[config.mk]
export PLATFORM = ihp-sg13g2
export DESIGN_NAME = stream_width_serializer_flat
export DESIGN_NICKNAME = d
export VERILOG_FILES = /design/src/rtl/stream_width_serializer_if.sv /design/src/rtl/stream_width_serializer.sv /design/src/flat_wrapper.sv
export SDC_FILE = /design/constraint.sdc
export NUM_CORES = 1
export LEC_CHECK = 0
export BUFFER_PORTS_ARGS = -buffer_cell sg13g2_buf_4
export CORE_MARGIN = 20
export CORE_UTILIZATION = 45
export CTS_CLUSTER_DIAMETER = 50
export DETAILED_ROUTE_END_ITERATION = 8
export PLACE_DENSITY = 0.71
export SLEW_MARGIN = 20
export SYNTH_ARGS = -nofsm -noshare
export SYNTH_HDL_FRONTEND = slang
export SYNTH_SLANG_ARGS = --single-unit
[constraint.sdc]
create_clock -name clk -period 2.9 [get_ports clk]
set_input_delay 0.58 -clock clk [delete_from_list [all_inputs] [get_ports clk]]
set_output_delay 0.58 -clock clk [all_outputs]
set_load 0.02 [all_outputs]
[src/rtl/stream_width_serializer_if.sv]
// Handshake bundle for stream_width_serializer.
// Carries the wide input stream (in_valid/in_ready/in_data) and the narrow
// output stream (out_valid/out_ready/out_data/out_last).
//   slave  : serializer view (consumes in_*, produces out_*)
//   master : environment view (produces in_*, consumes out_*)
interface stream_width_serializer_if #(
  parameter int IN_WIDTH  = 32,
  parameter int OUT_WIDTH = 8
);
  logic                 in_valid;
  logic                 in_ready;
  logic [IN_WIDTH-1:0]  in_data;
  logic                 out_valid;
  logic                 out_ready;
  logic [OUT_WIDTH-1:0] out_data;
  logic                 out_last;

  modport slave (
    input  in_valid, in_data, out_ready,
    output in_ready, out_valid, out_data, out_last
  );

  modport master (
    output in_valid, in_data, out_ready,
    input  in_ready, out_valid, out_data, out_last
  );
endinterface

[src/rtl/stream_width_serializer.sv]
// stream_width_serializer: accepts one IN_WIDTH word per input handshake and
// emits it as RATIO = IN_WIDTH/OUT_WIDTH beats, flagging the final beat with
// out_last. A new word can be taken in the cycle the previous word's last
// beat is consumed, so sustained throughput has no bubble between words.
// Ports:
//   clk    : rising-edge clock
//   reset  : asynchronous, active-high reset
//   s_if   : slave modport of stream_width_serializer_if
//            in_valid/in_ready/in_data  - wide input stream
//            out_valid/out_ready/out_data/out_last - narrow output stream
module stream_width_serializer #(
  parameter int IN_WIDTH  = 32,
  parameter int OUT_WIDTH = 8,
  parameter int MSB_FIRST = 0
) (
  input logic                          clk,
  input logic                          reset,
  stream_width_serializer_if.slave     s_if
);

  localparam int RATIO = IN_WIDTH / OUT_WIDTH;
  localparam int CNT_W = (RATIO > 1) ? $clog2(RATIO) : 1;
  localparam logic [CNT_W-1:0] LAST_CNT = CNT_W'(RATIO - 1);

  if ((IN_WIDTH % OUT_WIDTH) != 0 || RATIO < 2) begin : g_bad_ratio
    $error("stream_width_serializer: IN_WIDTH must be a multiple of OUT_WIDTH with ratio >= 2");
  end

  typedef enum logic {
    IDLE  = 1'b0,
    SHIFT = 1'b1
  } state_t;

  state_t              state_q, state_d;
  logic [CNT_W-1:0]    beat_cnt_q, beat_cnt_d;
  logic [IN_WIDTH-1:0] shreg_q, shreg_d;

  logic out_valid;
  logic out_last;
  logic in_ready;
  logic beat_hs;
  logic in_hs;

  always_ff @(posedge clk or posedge reset) begin
    if (reset) begin
      state_q    <= IDLE;
      beat_cnt_q <= '0;
      shreg_q    <= '0;
    end else begin
      state_q    <= state_d;
      beat_cnt_q <= beat_cnt_d;
      shreg_q    <= shreg_d;
    end
  end

  always_comb begin
    out_valid = (state_q == SHIFT);
    out_last  = out_valid && (beat_cnt_q == LAST_CNT);
    beat_hs   = out_valid && s_if.out_ready;
    // Combinational from out_ready: lets the next word load on the same edge
    // that retires the last beat of the current one.
    in_ready  = (state_q == IDLE) || (beat_hs && out_last);
    in_hs     = s_if.in_valid && in_ready;

    state_d    = state_q;
    beat_cnt_d = beat_cnt_q;
    shreg_d    = shreg_q;

    unique case (state_q)
      IDLE: begin
        if (in_hs) begin
          shreg_d    = s_if.in_data;
          beat_cnt_d = '0;
          state_d    = SHIFT;
        end
      end
      SHIFT: begin
        if (beat_hs) begin
          if (!out_last) begin
            shreg_d    = (MSB_FIRST != 0) ? (shreg_q << OUT_WIDTH) : (shreg_q >> OUT_WIDTH);
            beat_cnt_d = beat_cnt_q + 1'b1;
          end else if (in_hs) begin
            shreg_d    = s_if.in_data;
            beat_cnt_d = '0;
          end else begin
            beat_cnt_d = '0;
            state_d    = IDLE;
          end
        end
      end
      default: state_d = IDLE;
    endcase
  end

  assign s_if.out_valid = out_valid;
  assign s_if.out_last  = out_last;
  assign s_if.in_ready  = in_ready;
  assign s_if.out_data  = (MSB_FIRST != 0) ? shreg_q[IN_WIDTH-1 -: OUT_WIDTH]
                                           : shreg_q[OUT_WIDTH-1:0];

endmodule
[src/flat_wrapper.sv]
// flat-port wrapper written by rule: the top's interface ports become plain ports
module stream_width_serializer_flat 
#(
  parameter int IN_WIDTH  = 32,
  parameter int OUT_WIDTH = 8,
  parameter int MSB_FIRST = 0
)
  (clk, reset, s_if_in_valid, s_if_in_data, s_if_out_ready, s_if_in_ready, s_if_out_valid, s_if_out_data, s_if_out_last);
  stream_width_serializer_if #(.IN_WIDTH(IN_WIDTH), .OUT_WIDTH(OUT_WIDTH)) s_if_i ();
  input logic clk;
  input logic reset;
  input wire logic [$bits(s_if_i.in_valid)-1:0] s_if_in_valid;
  input wire logic [$bits(s_if_i.in_data)-1:0] s_if_in_data;
  input wire logic [$bits(s_if_i.out_ready)-1:0] s_if_out_ready;
  output wire logic [$bits(s_if_i.in_ready)-1:0] s_if_in_ready;
  output wire logic [$bits(s_if_i.out_valid)-1:0] s_if_out_valid;
  output wire logic [$bits(s_if_i.out_data)-1:0] s_if_out_data;
  output wire logic [$bits(s_if_i.out_last)-1:0] s_if_out_last;
  assign s_if_i.in_valid = s_if_in_valid;
  assign s_if_i.in_data = s_if_in_data;
  assign s_if_i.out_ready = s_if_out_ready;
  assign s_if_in_ready = s_if_i.in_ready;
  assign s_if_out_valid = s_if_i.out_valid;
  assign s_if_out_data = s_if_i.out_data;
  assign s_if_out_last = s_if_i.out_last;
  stream_width_serializer #(.IN_WIDTH(IN_WIDTH), .OUT_WIDTH(OUT_WIDTH), .MSB_FIRST(MSB_FIRST)) u_core (.clk(clk), .reset(reset), .s_if(s_if_i));
endmodule
==> results by group, run 1 <==
Status
  • Status: complete, no violations

Worst setup path
  • Max stage delay on crit path: approximately 0.14 ns
  • Crit-path leading delay family: buffers and inverters
  • Crit Path Max Fanout: 8
  • Crit path max-delay cell type: buf_1
  • Cell mode on critical path: buf_4
  • Cell Chain, Critical Path: buf_4, buf_1, nand3_1, nand2_1, buf_4
  • Arrival time worst endpoint: 1.13 ns
  • Endpoint class of the critical path: primary output
  • WP data required: 2.32 ns
  • Worst Path Buf+Inv: 3
  • Setup Crit Path Kind: in -> out
  • CP Launch Type: input port

Pwr
  • P_leak: ~260 nW
  • Internal power: ~0.0014 W
  • Switching power: 0.000573 W
  • VDD IR max: 0.00480 V
  • Power share of the combinational group: 35.5%
  • Switching share of power: ~29%
  • Sequential Power Share: between 50% and 60%
  • Clock share of power: 12.1%
  • Cell Pwr Density: 416 nW/µm²
  • Post-layout power: around 0.002 W

Synthesis
  • Yosys cell types: 21
  • Syn avg cell area: 15.6 µm²
  • Post-synthesis compound-gate area fraction: 33.2%
  • Syn nets: 296
  • Synthesis warning total: 1
  • XOR/XNOR Fraction of Synth Area: 0%
  • Flops & latches, synth: 35
  • Mapped Cells: 260
  • Simple-gate area share of the yosys netlist: 9.46%
  • Mapped cell area: 4050 µm²
  • Register area share after synthesis: 42.4%
  • Largest family of logic cells by synthesized area: compound AO/OA/AOI/OAI gates
  • Mux contribution to synthesized area: 0.448%

Detailed routing
  • Vias per cell: about 6.2
  • Residual DRC: 0
  • Violation count after the first detailed-routing iteration: 110
  • Post-route ant nets: 0
  • Final WL: 8080 µm
  • Via Count: 2008
  • DR WL/cell: 24.9 µm
  • DR pass1 iterations: 4

Global route
  • Pin count of the biggest net entering global routing: 9
  • Total global routing overflow: 0
  • Number of global-route vias before repair: ~2000
  • Antenna violations before repair: 0
  • GRT Total Usage: 6.18%
  • First-pass GRT wire length: about 12000 µm

Layout
  • Finished Layout Cells: roughly 320
  • Synthesis-to-finish area growth: 17.0%
  • Ant. Diodes: 0
  • Fin nets: 357
  • Share of layout cells above drive strength 1: 17.9%
  • Layout Utilization: 55.2%
  • Fill cells: 512

Place
  • Inst Count DP: 310
  • I/O Buffers: 46
  • Place WS: 1.18 ns
  • RD Place Congestion: 0.517
  • DPL Wire Length: about 6400 µm

Timing
  • Slew HR: 90.4%
  • Final slew viol count: 0
  • Setup repair after global routing missed its margin: no
  • Final hold vios: 0
  • Skew final: 0.00402 ns
  • Worst-Margin Slew: 0.242 ns
  • Final setup viols: 0
  • FMAX: 585 MHz
  • Setup TNS: 0 ns
  • Post-layout min period: 1.71 ns
  • Max-fanout violation count: 0
  • Final period util: 58.9%
  • Post-route setup slack: 1.19 ns

Clock tree
  • CTS Hold Bufs: 0
  • Clk Latency, worst-skew pair: 0.22 ns
  • CTS Buffer Depth: 2
  • CTS sink cnt: 35
  • Clock Pin Slew Worst Setup and Hold Paths: 0.04 ns
  • PostCTS Resize Cnt: 0
  • Num CTS Buffers: 9
  • Root Buffer: buf_4
  • Max H-tree Level: 3
  • CTS tree: done
  • # Post-CTS Setup Buffers: 0

Die
  • Row count: 24
  • Die area: approximately 18000 µm²
  • Die X: 135 µm
  • IO Pins: 47
  • Die Y: 135 µm
  • TAP cells: 0
  • Initial Util: 47.2%
  • Floorplan core area: 8580 µm²

Worst hold path
  • Hold Crit Class: reg -> reg

Run
  • Max_cap viols: 0
==> cell type report <==
cell class / count / area, µm² / share of cell area [%]
flip-flops and latches: 35 / 1710 / 36.2
clock buffers: 9 / 131 / 2.76
clock inverters: 5 / 27.2 / 0.575
multi-input cells: 160 / 1740 / 36.8
repair buffers: 88 / 973 / 20.5
inverters: 27 / 147 / 3.10
==> final timing paths <==
path / startpoint / endpoint / slack [ns] / cells past startpoint
min in group asynchronous: reset / u_core.shreg_q[22]$_DFFE_PP0P_ / 0.80 / 3
max in group asynchronous: reset / u_core.shreg_q[7]$_DFFE_PP0P_ / 1.80 / 4
worst max register to register: u_core.beat_cnt_q[0]$_DFFE_PP0P_ / u_core.shreg_q[6]$_DFFE_PP0P_ / 1.39 / 7
worst max-delay path: s_if_out_ready / s_if_in_ready / 1.19 / 5
worst min-delay path: u_core.shreg_q[29]$_DFFE_PP0P_ / u_core.shreg_q[29]$_DFFE_PP0P_ / 0.31 / 1
worst min register to register: u_core.shreg_q[29]$_DFFE_PP0P_ / u_core.shreg_q[29]$_DFFE_PP0P_ / 0.31 / 1
==> state kept, by name (all words and copies together), names as in the netlist <==
signal,cells
u_core.beat_cnt_q,2
u_core.shreg_q,32
u_core.s_if.out_valid,1
==> worst reg2reg max path, stage delays in order (launching register included) <==
cell and delay (ns):
dfrbpq_1 0.23, buf_1 0.16, buf_1 0.17, nand3b_1 0.26, buf_1 0.20, buf_1 0.18, a21o_1 0.14, o21ai_1 0.04
==> layout by cell type (no fill, tap or decap) <==
cell type | synthesis | routed
a21o_1 | 32 | 32
a21oi_1 | 11 | 11
a221oi_1 | 24 | 24
a22oi_1 | 24 | 24
and2_1 | 24 | 24
buf_1 | 24 | 42
buf_4 | 2 | 55
dfrbpq_1 | 35 | 35
inv_1 | 27 | 32
mux2_1 | 1 | 1
nand2_1 | 10 | 10
nand2_2 | 2 | 2
nand2b_1 | 1 | 1
nand2b_2 | 1 | 1
nand3_1 | 1 | 1
nand3b_1 | 1 | 1
nand4_1 | 1 | 1
nor2_1 | 2 | 2
o21ai_1 | 25 | 25
==> routing by layer <==
metal / track usage [%] / routed length, µm / vias up
Metal1: - / - / 1072
Metal2: 16.2 / 4340 / 895
Metal3: 9.36 / 3500 / 41
Metal4: 0 / 236 / 0
Metal5: 0 / 0 / -
==> power groups by stage <==
stage	registers [W]	logic [W]	clock network, W
2_1_floorplan	0.00100	0.000566	0
3_3_place_gp	0.00103	0.000689	0
3_5_place_dp	0.00104	0.000700	0
4_1_cts	0.00103	0.000702	0.000245
5_1_grt	0.00104	0.000767	0.000266
6_report	0.00103	0.000699	0.000238
==> synth_stat cells <==
cell | count | area (µm²)
dfrbpq_1 | 35 | 1710
mux2_1 | 1 | 18.1
nand2b_2 | 1 | 14.5
nand3_1 | 1 | 9.07
a21o_1 | 32 | 406
a22oi_1 | 24 | 260
a21oi_1 | 11 | 99.8
inv_1 | 27 | 147
buf_4 | 2 | 29.0
nand2b_1 | 1 | 9.07
a221oi_1 | 24 | 348
nand3b_1 | 1 | 12.7
buf_2 | 3 | 27.2
nand2_2 | 2 | 21.8
buf_8 | 9 | 212
and2_1 | 24 | 218
nand2_1 | 10 | 72.6
o21ai_1 | 25 | 227
buf_1 | 24 | 174
nor2_1 | 2 | 14.5
nand4_1 | 1 | 10.9
==> metrics by stage <==
stage / hold slack (ns) / area (µm²)
2_1_floorplan: 0.292 / 4050
3_3_place_gp: 0.300 / 4580
3_5_place_dp: 0.302 / 4580
4_1_cts: 0.313 / 4740
5_1_grt: 0.322 / 4740
6_report: 0.314 / 4740
==> kinds of logic after synthesis <==
| logic type | Yosys count |
|---|---|
| compound gates | 116 |
| buf+inv | 65 |
| flops | 35 |
| mux | 1 |
| simple gates | 43 |
Note: power is estimated with default switching activity, not from simulation.
==> inputs of run 2 (changes only) <==
Settings changed: ABC_AREA from default to 1, PLACE_DENSITY 0.71 to 0.76.
Clock period 2.9 ns to 1.45 ns, I/O delays scaled along.
==> results by group, run 2 <==
Pwr
  • VDD IR max: between 0.03 and 0.04 V
  • P_leak: 202 nW
  • Cell Pwr Density: 872 nW/µm²

Timing
  • FMAX: 765 MHz
  • Final slew viol count: 0
  • Final hold vios: 0
  • Post-layout min period: 1.31 ns
  • Skew final: 0.00367 ns
  • Worst-Margin Slew: 0.233 ns
  • Final period util: 90.1%
  • Max-fanout violation count: 0
  • Post-route setup slack: 0.143 ns
  • Slew HR: 90.7%
  • Final setup viols: 0
  • Setup repair after global routing missed its margin: no
  • Setup TNS: 0 ns

Global route
  • First-pass GRT wire length: 10300 µm
  • GRT Total Usage: between 5 and 6%
  • Number of global-route vias before repair: 1718
  • Pin count of the biggest net entering global routing: 9
  • Antenna violations before repair: 0
  • Total global routing overflow: 0

Clock tree
  • Root Buffer: buf_4
  • Clock Pin Slew Worst Setup and Hold Paths: 0.04 ns
  • CTS tree: done
  • # Post-CTS Setup Buffers: 0
  • Clk Latency, worst-skew pair: 0.23 ns
  • Num CTS Buffers: 9
  • CTS sink cnt: 35
  • PostCTS Resize Cnt: 0
  • CTS Buffer Depth: 2
  • Max H-tree Level: 3
  • CTS Hold Bufs: 0

Worst setup path
  • Max stage delay on crit path: 0.22 ns
  • Worst Path Buf+Inv: 3
  • Crit path capture: s_if_in_ready
  • Arrival time worst endpoint: 1.02 ns
  • Crit Path Max Fanout: 8
  • Crit path max-delay cell type: dfrbpq_1
  • Endpoint class of the critical path: primary output
  • Cell mode on critical path: nand2_2
  • WP data required: approximately 1.2 ns
  • Reg2reg end: u_core.shreg_q[24]$_DFFE_PP0P_
  • Crit-path leading delay family: buffers and inverters
  • WP depth: 6
  • CP Launch Type: flip-flop
  • R2R cell count: 6
  • Cell Chain, Critical Path: nand2_2, nand2_2, inv_4, buf_1, nor2_2, buf_4
  • FF-to-FF setup slack: approximately 0.29 ns
  • Worst setup path startpoint: u_core.beat_cnt_q[0]$_DFFE_PP0P_
  • Reg2Reg Launch Point: u_core.s_if.out_valid$_DFF_PP0_
  • Setup Crit Path Kind: reg -> out

Detailed routing
  • DR WL/cell: 20.8 µm
  • Violation count after the first detailed-routing iteration: 57
  • DR pass1 iterations: 4
  • Post-route ant nets: 0
  • Residual DRC: 0
  • Vias per cell: 5.22
  • Via Count: 1544
  • Final WL: 6160 µm

Synthesis
  • Syn avg cell area: 14.9 µm²
  • Share of the synthesized area in the top cell type: about half
  • Synthesis warning total: 1
  • Synth area leader: dfrbpq_1
  • Flops & latches, synth: 35
  • Mapped Cells: approximately 230
  • Syn nets: between 200 and 300
  • Synth top cells by count: a21oi_1 (43), dfrbpq_1 (35), nand2_1 (24)
  • Yosys cell types: 16
  • Mapped cell area: 3380 µm²
  • Register area share after synthesis: 50.8%
  • Synth Flop Type: dfrbpq_1
  • Synth top area cells: dfrbpq_1 (51%), a21oi_1 (12%), nand2_1 (5.2%)
  • Cell with the most instances after synthesis: a21oi_1

Worst hold path
  • Hold Crit Class: in -> reg
  • Worst hold path startpoint: s_if_in_data[23]

Layout
  • Max reg flops: 32
  • Register area: about 1700 µm²
  • Finished Cell Area: 4270 µm²
  • Most flop-heavy register: u_core.shreg_q
  • Synthesis-to-finish area growth: 26.3%
  • Share of layout cells above drive strength 1: 28.4%
  • Area of the multi-input gates: between 1000 and 1500 µm²
  • Most common cell after layout, fill and taps aside: buf_4
  • Fin nets: 329
  • Fill cells: 424
  • Most frequent cells in the layout: buf_4 (55), a21oi_1 (43), dfrbpq_1 (35), buf_1 (28), inv_1 (25)
  • Ant. Diodes: 0

Die
  • Die area: 16000 µm²
  • TAP cells: 0
  • Row count: 22
  • Floorplan core area: 7190 µm²
  • Initial Util: 47.0%
  • Die X: 127 µm
  • IO Pins: 47
  • Die Y: 127 µm

Status
  • Status: complete, no violations

Place
  • RD Place Congestion: about 0.51
  • Place WS: 0.178 ns
  • Cell Area, Placed: 4100 µm²
  • I/O Buffers: 46
  • DPL Wire Length: 4970 µm

Run
  • Max_cap viols: 0
[run 2: where the power goes]
part / switching (W) / internal [W]
registers: 0.000131 / 0.00188
clock network: 0.000229 / 0.000237
logic: 0.000674 / 0.000564
[run 2: worst register-to-register path: stages, from the launching register on]
cell,delay (ns)
dfrbpq_1,0.22
nand2_1,0.11
inv_1,0.10
nor3_2,0.18
buf_2,0.19
inv_2,0.10
o21ai_1,0.11
[run 2: how the worst min path moves through the flow]
stage / to / slack (ns) / cells past startpoint
5_1_grt: u_core.shreg_q[2]$_DFFE_PP0P_ / 0.21 / 3
3_3_place_gp: u_core.shreg_q[13]$_DFFE_PP0P_ / 0.27 / 2
3_5_place_dp: u_core.shreg_q[12]$_DFFE_PP0P_ / 0.27 / 2
6_report: u_core.shreg_q[23]$_DFFE_PP0P_ / 0.23 / 3
4_1_cts: u_core.shreg_q[5]$_DFFE_PP0P_ / 0.22 / 3
2_1_floorplan: u_core.shreg_q[12]$_DFFE_PP0P_ / 0.26 / 2
[run 2: through the flow]
step / hold WS, ns / power, W / cells / utilization [%]
after floorplan: 0.259 / 0.00286 / 226 / -
after global placement: 0.270 / 0.00324 / 282 / 57.1
after detailed placement: 0.274 / 0.00328 / 282 / 57.1
after CTS: 0.220 / 0.00375 / 296 / 59.3
after global routing: 0.206 / 0.00396 / 296 / 59.4
final: 0.225 / 0.00372 / 296 / 59.4
[run 2: cells by family (layout without fill, tap and decap cells)]
| logic type | after synthesis | count (layout) | share of synthesized area [%] |
|---|---|---|---|
| AND/OR/NAND/NOR | 89 | 89 | 22.9 |
| AO/OA/AOI/OAI | 61 | 61 | 18.0 |
| flip-flops | 35 | 35 | 50.8 |
| buffers and inverters | 41 | 111 | 8.32 |
[run 2: layer usage]
metal   wire, µm  track usage (%)
Metal2      3440             14.9
Metal4        52                0
Metal3      2680             9.15
Metal5         0                0
[run 2: layout make-up]
class	count	area share, %
sequential	35	40.2
multi-input combinational	150	32.5
timing repair buffer	75	20.6
clock buffer	9	3.06
inverter	22	2.98
clock inverter	5	0.638
==> inputs of run 3 (changes only) <==
Settings changed: CTS_BUF_LIST from default to sg13g2_buf_16.
==> results by group, run 3 (same netlist as run 2, synthesis figures left out) <==
Worst setup path
  • FF-to-FF setup slack: ~0.33 ns
  • WP data required: 1.16 ns
  • CP Launch Type: flip-flop
  • Crit-path leading delay family: buffers and inverters
  • Cell Chain, Critical Path: nand2_2, nand2_2, inv_4, buf_1, nor2_1, buf_4
  • Endpoint class of the critical path: primary output
  • Max stage delay on crit path: 0.21 ns
  • Setup Crit Path Kind: reg -> out
  • Crit path max-delay cell type: dfrbpq_1
  • Worst Path Buf+Inv: 3
  • Arrival time worst endpoint: about 1 ns
  • Cell mode on critical path: nand2_2
  • Crit Path Max Fanout: 8

Layout
  • Share of layout cells above drive strength 1: 28.0%
  • Max reg flops: 32
  • Ant. Diodes: 0
  • Fin nets: 329
  • Fill cells: 396
  • Most common cell after layout, fill and taps aside: buf_4
  • Synthesis-to-finish area growth: 34.4%
  • Most frequent cells in the layout: buf_4 (46), a21oi_1 (43), dfrbpq_1 (35), buf_1 (28), inv_1 (25)
  • Most flop-heavy register: u_core.shreg_q
  • Finished Layout Cells: about 300

Detailed routing
  • Residual DRC: 0
  • DR pass1 iterations: 4
  • Via Count: 1568
  • Post-route ant nets: 0
  • Vias per cell: 5.30
  • DR WL/cell: 20.9 µm
  • Violation count after the first detailed-routing iteration: 57
  • Final WL: roughly 6200 µm

Global route
  • Total global routing overflow: 0
  • Metal3 usage: 9.69%
  • Pin count of the biggest net entering global routing: 9
  • First-pass GRT wire length: 10400 µm
  • Metal2 Use GR: 14.4%
  • GR peak layer: Metal2
  • Antenna violations before repair: 0
  • GRT Total Usage: 5.88%
  • Metal4 Use GR: 0%
  • Number of global-route vias before repair: 1715

Timing
  • Final slew viol count: 0
  • Max-fanout violation count: 0
  • Skew final: 0.00287 ns
  • Final hold vios: 0
  • Post-layout min period: about 1.3 ns
  • Setup TNS: 0 ns
  • FMAX: 787 MHz
  • Final setup viols: 0
  • Worst-Margin Slew: 0.229 ns
  • Setup repair after global routing missed its margin: no
  • Worst hold slack: 0.280 ns
  • Slew HR: 90.9%
  • Final period util: 87.6%

Pwr
  • Cell Pwr Density: 991 nW/µm²
  • Post-layout power: 0.00450 W
  • VDD IR max: 0.0415 V
  • P_leak: 195 nW

Die
  • Die X: 127 µm
  • Initial Util: roughly 47%
  • Die area: 16000 µm²
  • Die Y: 127 µm
  • Row count: 22
  • TAP cells: 0
  • Floorplan core area: 7190 µm²
  • IO Pins: 47

Clock tree
  • CTS Buffer Depth: 2
  • Max H-tree Level: 3
  • CTS Hold Bufs: 0
  • Root Buffer: buf_16
  • CTS tree: done
  • Clock Pin Slew Worst Setup and Hold Paths: approximately 0.020 ns
  • PostCTS Resize Cnt: 0
  • # Post-CTS Setup Buffers: 0
  • Num CTS Buffers: 9
  • Clk Latency, worst-skew pair: around 0.16 ns
  • CTS sink cnt: 35

Run
  • Max_cap viols: 0

Place
  • I/O Buffers: 46
  • DPL Wire Length: between 4000 and 5000 µm
  • RD Place Congestion: 0.508
  • Inst Count DP: around 280

Status
  • Status: complete, no violations

Worst hold path
  • Hold Crit Class: reg -> reg
==> run 3: changes by cell type in the layout (fill, tap and decap cells not counted) <==
cell	previous run	this run
buf_16	0	9
buf_4	55	46
nor2_1	18	19
nor2_2	1	0
==> run 3: worst register-to-register path, delay by kind of cell (launching register included) <==
family,cells,stage delay (ns)
AOI/OAI and AO/OA,1,0.11
buffers and inverters,3,0.38
DFF,1,0.21
and+or+nand+nor,2,0.29
==> run 3: metal layers <==
metal	wire (µm)	vias to the layer above	part of all wire (%)
Metal1	-	886	-
Metal2	3270	661	53
Metal4	122	0	2.0
Metal5	0	-	0
Metal3	2800	21	45
==> run 3: worst paths after layout <==
kind | cells past startpoint | endpoint | startpoint
hold / removal | 2 | u_core.shreg_q[12]$_DFFE_PP0P_ | u_core.shreg_q[12]$_DFFE_PP0P_
setup / recovery | 6 | s_if_in_ready | u_core.beat_cnt_q[0]$_DFFE_PP0P_
hold reg to reg | 2 | u_core.shreg_q[12]$_DFFE_PP0P_ | u_core.shreg_q[12]$_DFFE_PP0P_
min in group asynchronous | 2 | u_core.shreg_q[11]$_DFFE_PP0P_ | reset
setup reg to reg | 6 | u_core.shreg_q[24]$_DFFE_PP0P_ | u_core.s_if.out_valid$_DFF_PP0_
max in group asynchronous | 3 | u_core.shreg_q[19]$_DFFE_PP0P_ | reset
==> run 3: metrics by stage <==
stage / util [%] / area [µm²] / setup slack [ns]
floorplan: - / 3380 / 0.345
detailed placement: 57.1 / 4100 / 0.178
global placement: 57.1 / 4100 / 0.235
global route: 63.2 / 4540 / 0.0652
CTS: 63.2 / 4540 / 0.146
finish: 63.2 / 4540 / 0.180
==> run 3: cell type report <==
| cell class | count | area [µm²] | area share (%) |
|---|---|---|---|
| flip-flops and latches | 35 | 1710 | 37.8 |
| multi-input cells | 150 | 1380 | 30.5 |
| repair buffers | 75 | 880 | 19.4 |
| clock buffers | 9 | 408 | 8.99 |
| inverters | 22 | 127 | 2.80 |
| clock inverters | 5 | 27.2 | 0.600 |
==> run 3: power by group <==
part / switching, W / internal, W / total (W)
Combinational: 0.000670 / 0.000563 / 0.00123
Sequential: 0.000131 / 0.00189 / 0.00202
Clock: 0.000337 / 0.000910 / 0.00125
